<file path="config.mk">
export PLATFORM = asap7
export DESIGN_NAME = uart_cal_ctrl
export DESIGN_NICKNAME = d
export VERILOG_FILES = /design/src/rtl/uart_cal_ctrl.sv
export SDC_FILE = /design/constraint.sdc
export NUM_CORES = 1
export LEC_CHECK = 0
export BUFFER_PORTS_ARGS = -buffer_cell BUFx2_ASAP7_75t_R
export CAP_MARGIN = 20
export CORE_UTILIZATION = 47
export CORNER = TC
export DETAILED_ROUTE_END_ITERATION = 10
export PLACE_DENSITY = 0.76
export SLEW_MARGIN = 15
export SYNTH_ARGS = -nofsm -noshare
export SYNTH_HDL_FRONTEND = slang
export SYNTH_SLANG_ARGS = --single-unit
</file>
<file path="constraint.sdc">
# times in ps, capacitances in fF
create_clock -name clk -period 880 [get_ports clk]
set_input_delay 132 -clock clk [delete_from_list [all_inputs] [get_ports clk]]
set_output_delay 132 -clock clk [all_outputs]
set_load 5 [all_outputs]
</file>
<file path="src/rtl/uart_cal_ctrl.sv">
// uart_cal_ctrl: parses A5/OP/A/B request frames from the UART, runs the 8-bit calculator
// and paces a 5A/STATUS/RES response onto the TX strobe. Optional macro: CAL_CHKSUM_EN.
module uart_cal_ctrl #(
  parameter int unsigned TX_BYTE_CYCLES = 4400,
  parameter int unsigned RX_TIMEOUT     = 100000
) (
  input  logic       clk,
  input  logic       n_rst,
  input  logic [7:0] rx_data,
  input  logic       rx_valid,
  output logic [7:0] tx_data,
  output logic       tx_valid,
  output logic       busy,
  output logic       frame_err
);
  localparam int unsigned TO_W = $clog2(RX_TIMEOUT);
  localparam int unsigned SL_W = $clog2(TX_BYTE_CYCLES);
  localparam logic [TO_W-1:0] TO_LAST = TO_W'(RX_TIMEOUT - 1);
  localparam logic [SL_W-1:0] SL_LAST = SL_W'(TX_BYTE_CYCLES - 1);
`ifdef CAL_CHKSUM_EN
  localparam logic [2:0] N_BYTES = 3'd5;
`else
  localparam logic [2:0] N_BYTES = 3'd4;
`endif

  typedef enum logic [2:0] {
    S_IDLE,
    S_GET_OP,
    S_GET_A,
    S_GET_B,
`ifdef CAL_CHKSUM_EN
    S_GET_CS,
`endif
    S_EXEC,
    S_SEND
  } state_t;

  state_t            state_q, state_d;
  logic [7:0]        op_q, op_d, a_q, a_d, b_q, b_d;
`ifdef CAL_CHKSUM_EN
  logic [7:0]        cs_q, cs_d;
`endif
  logic [15:0]       res_q, res_d;
  logic [7:0]        status_q, status_d;
  logic [TO_W-1:0]   to_cnt_q, to_cnt_d;
  logic [SL_W-1:0]   slot_q, slot_d;
  logic [2:0]        idx_q, idx_d;
  logic [7:0]        tx_data_q, tx_data_d;
  logic              tx_valid_q, tx_valid_d;
  logic              busy_q, busy_d;
  logic              frame_err_q, frame_err_d;
  logic              in_frame;
  logic [15:0]       a16, b16;
  logic [7:0]        resp_byte;

  // idx_q counts bytes already launched, so it selects the next byte to send
  always_comb begin
    resp_byte = 8'h5A;
    case (idx_q)
      3'd1:    resp_byte = status_q;
      3'd2:    resp_byte = res_q[15:8];
      3'd3:    resp_byte = res_q[7:0];
`ifdef CAL_CHKSUM_EN
      3'd4:    resp_byte = status_q ^ res_q[15:8] ^ res_q[7:0];
`endif
      default: resp_byte = 8'h5A;
    endcase
  end

  always_comb begin
    state_d     = state_q;
    op_d        = op_q;
    a_d         = a_q;
    b_d         = b_q;
`ifdef CAL_CHKSUM_EN
    cs_d        = cs_q;
`endif
    res_d       = res_q;
    status_d    = status_q;
    to_cnt_d    = to_cnt_q;
    slot_d      = slot_q;
    idx_d       = idx_q;
    tx_data_d   = tx_data_q;
    tx_valid_d  = 1'b0;
    frame_err_d = 1'b0;
    a16         = {8'h00, a_q};
    b16         = {8'h00, b_q};

    unique case (state_q)
      S_IDLE: begin
        to_cnt_d = '0;
        if (rx_valid && rx_data == 8'hA5) state_d = S_GET_OP;
      end
      S_GET_OP: if (rx_valid) begin op_d = rx_data; state_d = S_GET_A; end
      S_GET_A:  if (rx_valid) begin a_d  = rx_data; state_d = S_GET_B; end
`ifdef CAL_CHKSUM_EN
      S_GET_B:  if (rx_valid) begin b_d  = rx_data; state_d = S_GET_CS; end
      S_GET_CS: if (rx_valid) begin cs_d = rx_data; state_d = S_EXEC; end
`else
      S_GET_B:  if (rx_valid) begin b_d  = rx_data; state_d = S_EXEC; end
`endif
      S_EXEC: begin
        status_d = 8'h00;
        unique case (op_q)
          8'h00:   res_d = a16 + b16;
          8'h01:   res_d = a16 - b16;
          8'h02:   res_d = a16 * b16;
          8'h03:   res_d = {8'h00, a_q & b_q};
          default: begin res_d = '0; status_d = 8'h01; end
        endcase
`ifdef CAL_CHKSUM_EN
        if (cs_q != (op_q ^ a_q ^ b_q)) begin
          res_d    = '0;
          status_d = 8'h02;
        end
`endif
        tx_data_d  = 8'h5A;
        tx_valid_d = 1'b1;
        idx_d      = 3'd1;
        slot_d     = '0;
        state_d    = S_SEND;
      end
      S_SEND: begin
        if (slot_q == SL_LAST) begin
          slot_d = '0;
          if (idx_q == N_BYTES) begin
            state_d = S_IDLE;
          end else begin
            tx_data_d  = resp_byte;
            tx_valid_d = 1'b1;
            idx_d      = idx_q + 3'd1;
          end
        end else begin
          slot_d = slot_q + 1'b1;
        end
      end
      default: state_d = S_IDLE;
    endcase

    // an arriving byte always beats a simultaneous expiry
    if (in_frame) begin
      if (rx_valid) begin
        to_cnt_d = '0;
      end else if (to_cnt_q == TO_LAST) begin
        to_cnt_d    = '0;
        frame_err_d = 1'b1;
        state_d     = S_IDLE;
      end else begin
        to_cnt_d = to_cnt_q + 1'b1;
      end
    end

    busy_d = (state_d != S_IDLE);
  end

`ifdef CAL_CHKSUM_EN
  assign in_frame = (state_q == S_GET_OP) || (state_q == S_GET_A) ||
                    (state_q == S_GET_B)  || (state_q == S_GET_CS);
`else
  assign in_frame = (state_q == S_GET_OP) || (state_q == S_GET_A) || (state_q == S_GET_B);
`endif

  always_ff @(posedge clk or negedge n_rst) begin
    if (!n_rst) begin
      state_q     <= S_IDLE;
      op_q        <= '0;
      a_q         <= '0;
      b_q         <= '0;
`ifdef CAL_CHKSUM_EN
      cs_q        <= '0;
`endif
      res_q       <= '0;
      status_q    <= '0;
      to_cnt_q    <= '0;
      slot_q      <= '0;
      idx_q       <= '0;
      tx_data_q   <= '0;
      tx_valid_q  <= 1'b0;
      busy_q      <= 1'b0;
      frame_err_q <= 1'b0;
    end else begin
      state_q     <= state_d;
      op_q        <= op_d;
      a_q         <= a_d;
      b_q         <= b_d;
`ifdef CAL_CHKSUM_EN
      cs_q        <= cs_d;
`endif
      res_q       <= res_d;
      status_q    <= status_d;
      to_cnt_q    <= to_cnt_d;
      slot_q      <= slot_d;
      idx_q       <= idx_d;
      tx_data_q   <= tx_data_d;
      tx_valid_q  <= tx_valid_d;
      busy_q      <= busy_d;
      frame_err_q <= frame_err_d;
    end
  end

  assign tx_data   = tx_data_q;
  assign tx_valid  = tx_valid_q;
  assign busy      = busy_q;
  assign frame_err = frame_err_q;
endmodule

</file>
Word-level counts from Yosys, hierarchy flattened
Index checks and enable logic that the tools add are counted.

Add/sub/neg operators: 5. $mul: 1. Eq/ne operators: 17. Multiplexer cells: 31. Bitwise operators: 1. Reduce and logical (&&, ||, !) cells: 13.

Operator list (number): 17-bit two-way mux (4); 16-bit case mux with 4 select lines (1); 3-bit two-way mux (11); 13-bit case mux with 2 select lines (1); 8-bit case mux with 3 select lines (1); 3-bit case mux with 6 select lines (1); 17-bit by 1-bit adder with 17-bit output, second input constant (1); 17-bit == test, second input constant (1); 8-bit by 2-bit == test with 1-bit output, second input constant (2); 8-bit by 8-bit multiplier with 16-bit output (1); 8-bit two-way mux (2); 8-bit case mux with 2 select lines (1); 13-bit by 1-bit adder with 13-bit output, second input constant (1); 13-bit == test, second input constant (1); 13-bit two-way mux (1); 3-bit by 2-bit == test with 1-bit output, second input constant (4); 8-bit by 8-bit adder with 9-bit output (1); 3-bit == test, second input constant (3); 8-bit by 8-bit subtractor with 9-bit output (1); 8-bit AND (1); 8-bit by 1-bit == test with 1-bit output, second input constant (1); 8-bit == test, second input constant (1); 8-bit zero test (1); 3-bit by 1-bit == test with 1-bit output, second input constant (2); 13 further kinds (23).

Flip-flop bits (word level): 95. Input port bits: 11. Output and inout bits: 11. Word-level logic and storage cells: 81.

Logic depth before layout (Yosys ltp)
Depth after elaboration: 8. Mapped depth: 19. Mapped depth without buffers: 18.

Worst setup path before layout
OpenSTA, ideal clock, no wires.

Path type: register to register. Start: register a_q[1]. End: register res_q[15]. Library setup time: 27.7 ps. Data arrival time: 681.6 ps. Required time: 852.3 ps. Setup slack: 170.7 ps. Cell stages (with the launch flop): 20. Path buffers: 1. Clock period less this slack: 709.3 ps. Path through: DFFASRHQNx1 BUFx2 OR2x2 OR3x1 INVx1 FAx1 XNOR2x2 FAx1 FAx1 INVx1 MAJx2 INVx1 FAx1 MAJx2 MAJx2 OA21x2 OA33x2 OR3x1 AO221x1 AOI221x1.

Cells in the longest elaborated chain, start to end: 2. Elaborated cells on any way between the ends: 3. Classes of those cells: add/sub: 1; mul: 1; mux: 1.

RTL lines: from (decl) (RTL line 39) `logic [7:0] op_q, op_d, a_q, a_d, b_q, b_d;`; from (signal assigned) (RTL line 167) `a_q <= '0;`; from (signal assigned) (RTL line 184) `a_q <= a_d;`; 8-bit by 8-bit multiplier with 16-bit output or 8-bit by 8-bit subtractor with 9-bit output (tied branches) (RTL line 107, 106); 16-bit case mux with 4 select lines * (RTL line 104) `unique case (op_q)`; to (signal assigned) (RTL line 189) `res_q <= res_d;`; to (decl) (RTL line 43) `logic [15:0] res_q, res_d;`.

Mark *: on every way between the ends. The rest lies on a longest branch, timed or not. A chain may end at the register's enable or synchronous reset.

Worst setup path in the final report
Start: register b_q[3]. End: register res_q[15].

Cells in the longest elaborated chain, start to end: 2. Elaborated cells on any way between the ends: 3. Classes of those cells: add/sub: 1; mul: 1; mux: 1.

RTL lines: from (decl) (RTL line 39); from (signal assigned) (RTL line 168) `b_q <= '0;`; from (signal assigned) (RTL line 185) `b_q <= b_d;`; 8-bit by 8-bit multiplier with 16-bit output or 8-bit by 8-bit subtractor with 9-bit output (tied branches) (RTL line 107, 106); 16-bit case mux with 4 select lines * (RTL line 104).

Marks and branches as above.

==> implementation parameters <==
Parameter                              Value

Route
  Wire length per cell ... between 1.5 and 2 um
  Routed length on M3 ... 981 um
  Total DRC errors in the routed layout ... 0
  ANT nets after route ... 0
  DRT Wirelength ... slightly below 2000 um
  Number of optimization iterations in the first detailed-route pass ... 4
  Routed M2 length ... a little under 800 um
  Total number of vias ... roughly 7700
  M4 routed WL ... 177 um
  First DRT Iteration DRCs ... ~210
  Via-per-instance ratio ... 7.17

Critical path
  Worst flop-to-flop path startpoint ... b_q[3]
  Kind of start point of the critical path ... flop
  Data arrival time at the worst-slack endpoint ... 773 ps
  Capture point of the worst reg-to-reg path ... res_q[15]
  CP required ... ~900 ps
  CP max FO ... 9
  Class of the most critical setup path ... flop to flop
  Worst setup path startpoint ... b_q[3]
  Reg2reg setup slack ... between 150 and 200 ps
  Crit end category ... flop
  Cell count of the worst reg-to-reg path ... 18
  Endpoint of the most critical setup path ... res_q[15]

Synthesis
  Leading cell type by number of instances after synthesis ... INVx1_ASAP7_75t_R
  Proportion of register bits with asynchronous set or reset after synthesis ... 100%
  Part of the Yosys area used for sequential elements ... between 20% and 30%
  Area fraction of the dominant cell type after synthesis ... ~30%
  Largest cells by area after synthesis ... DFFASRHQNx1_ASAP7_75t_R, FAx1_ASAP7_75t_R, XNOR2x2_ASAP7_75t_R, NOR2x1_ASAP7_75t_R, AO21x1_ASAP7_75t_R
  Register bit count reported by yosys ... between 80 and 90
  Mean cell area of the mapped netlist ... between 0.1 and 0.15 um2
  Number of distinct standard cells referenced by the synthesized netlist ... 42
  Post-synth top cells ... INVx1_ASAP7_75t_R, DFFASRHQNx1_ASAP7_75t_R, NOR2x1_ASAP7_75t_R
  Warning count from the yosys run ... 1
  Dominant cell type by area after synthesis ... DFFASRHQNx1_ASAP7_75t_R
  Syn Std Cell Area ... between 100 and 150 um2
  Commonest register cell after synthesis ... DFFASRHQNx1_ASAP7_75t_R
  Count of mapped cells out of synthesis ... 871

Clock network
  Cells resized by post-CTS repair ... 0
  Number of setup buffers added after CTS ... 0
  Deepest clock path buffer count ... 2
  CTS Root Cell ... BUFx4_ASAP7_75t_R
  Source-to-sink clock delay at the later pin of the worst-skew pair ... a little under 70 ps
  # H-tree levels ... 3
  Total of hold buffers inserted after clock tree synthesis ... 0
  Clock buffer count from CTS ... 9
  Clk sink count ... 88
  CTS tree ... done
  Clock-pin slew reported for the worst setup and hold paths after clock tree synthesis ... ~27 ps

Place
  Placed wire-length estimate after detailed placement ... between 1500 and 2000 um
  Routability-driven placement congestion ratio ... about 0.57
  Quantity of I/O buffers inserted on ports ... 21

STA
  Worst slew pin tran ... 239 ps
  Count of pins over their slew limit ... 0
  Clk_skew ... 5.47 ps
  Relative max-transition margin ... approximately 25%
  Setup violations, final ... 0
  Shortest period the worst path allows ... slightly above 700 ps
  Setup TNS after final layout ... 0 ps
  Crit share post-route ... around 82%
  Fmax ... about 1.4 GHz
  RSZ-0062 raised after global routing ... false
  Final-report hold violation count ... 0

Floorplanning
  Overall die area ... a little over 300 um2
  Chip Width ... around 17 um
  I/O pin count ... 22
  Starting utilization of the core area ... between 40% and 50%
  Count of standard-cell rows ... 56
  Core Area ... between 200 and 250 um2
  Vertical extent of the die ... between 15 and 20 um

Worst hold path
  Type of the most critical hold path ... flop to flop
  Instance count along the most critical hold path ... 1

Outcome
  Status ... complete, no violations

Finish
  Fraction of layout cells with a size suffix above 1 ... between 20% and 30%
  Post-synthesis to final-layout area growth ... 6.71%
  Nets ... approximately 1000
  Antenna fix cells ... 0
  Filler cell count in the final layout ... about 1200

Global routing
  Overall Global Routing Usage ... between 8 and 9%
  Global Route M2 Usage ... 20.2%
  Global routing usage on M3 ... about 16%
  Grt ovf ... 0
  GR Layer Usage M4 ... approximately 1.6%
  Number of global-route vias before repair ... 6841
  Largest net degree at the start of global routing ... 57
  Most utilized layer in the global route result ... M2
  Global-route wire length before repair ... ~3300 um

Job
  Max Cap Violations ... 0
-- registers in the layout, indices dropped and copies added, names as in the netlist --
register / count
to_cnt_q: 17
slot_q: 13
res_q: 16
tx_valid: 1
status_q: 1
frame_err: 1
tx_data: 8
idx_q: 3
b_q: 8
busy: 1
state_q: 3
op_q: 8
a_q: 8
-- area by class of cell --
| class | instances | area [um2] | share of cell area (%) |
|---|---|---|---|
| multi-input cells | 624 | 70.3 | 58.6 |
| well taps | 112 | 3.27 | 2.73 |
| clock inverters | 3 | 0.277 | 0.231 |
| clock buffers | 13 | 1.55 | 1.29 |
| inverters | 106 | 4.67 | 3.89 |
| flip-flops and latches | 88 | 33.4 | 27.8 |
| repair buffers | 33 | 2.60 | 2.17 |
| tie cells | 88 | 3.85 | 3.21 |
-- kinds of logic after synthesis --
family / synth area share (%)
adders and majority gates: 9.02
other: 0.0390
buffers and inverters: 7.67
xor gates and xnor gates: 9.00
AOI/OAI and AO/OA: 18.1
DFF: 29.7
and+or+nand+nor: 26.4
-- worst max-delay path, stage by stage (launching register included) --
cell and delay, ps:
DFFASRHQNx1_ASAP7_75t_R 96, OR2x2_ASAP7_75t_R 41, OR3x1_ASAP7_75t_R 30, INVx1_ASAP7_75t_R 15, FAx1_ASAP7_75t_R 56, XNOR2x2_ASAP7_75t_R 47
FAx1_ASAP7_75t_R 67, FAx1_ASAP7_75t_R 48, INVx1_ASAP7_75t_R 17, MAJx2_ASAP7_75t_R 33, INVx1_ASAP7_75t_R 14, FAx1_ASAP7_75t_R 27
MAJx2_ASAP7_75t_R 39, MAJx2_ASAP7_75t_R 30, OA21x2_ASAP7_75t_R 26, OA33x2_ASAP7_75t_R 40, OR3x1_ASAP7_75t_R 31, AO221x1_ASAP7_75t_R 29
AOI221x1_ASAP7_75t_R 15
-- cells in the final DEF (no fill, tap or decap), types with 37 or more instances in the layout --
master,n
AND2x2_ASAP7_75t_R,41
AO21x1_ASAP7_75t_R,57
DFFASRHQNx1_ASAP7_75t_R,88
FAx1_ASAP7_75t_R,40
INVx1_ASAP7_75t_R,105
NAND2x1_ASAP7_75t_R,43
NOR2x1_ASAP7_75t_R,77
OR2x2_ASAP7_75t_R,37
OR3x1_ASAP7_75t_R,46
TIEHIx1_ASAP7_75t_R,88
XNOR2x2_ASAP7_75t_R,50
-- metal layers --
metal / up-vias / part of all wire (%)
M5: 0 / 1.2
M4: 24 / 9.0
M7: - / 0
M1: 2905 / -
M3: 378 / 50
M6: 0 / 0
M2: 4343 / 40
-- worst min-delay path by stage --
stage                        start  endpoint  slack (ps)
final                     res_q[6]  res_q[6]          56
after global routing      res_q[6]  res_q[6]          59
after CTS                 res_q[6]  res_q[6]          56
after detailed placement  res_q[6]  res_q[6]          58
after global placement    res_q[6]  res_q[6]          57
after floorplan           res_q[6]  res_q[6]          54
-- stage by stage --
step | hold WS, ps | setup WS (ps) | utilization [%] | cells | instance area (um2)
after global routing | 58.5 | 124 | 51.5 | 1067 | 120
final | 55.9 | 154 | 51.5 | 1067 | 120
after floorplan | 54.4 | 171 | - | 958 | 116
after CTS | 56.4 | 155 | 51.5 | 1067 | 120
after detailed placement | 57.6 | 156 | 50.7 | 1051 | 118
after global placement | 56.9 | 167 | 50.7 | 1051 | 118
Power is left out: the tool's default activity adds up to more than one toggle a clock period on the data nets, which glitch-free logic cannot reach.
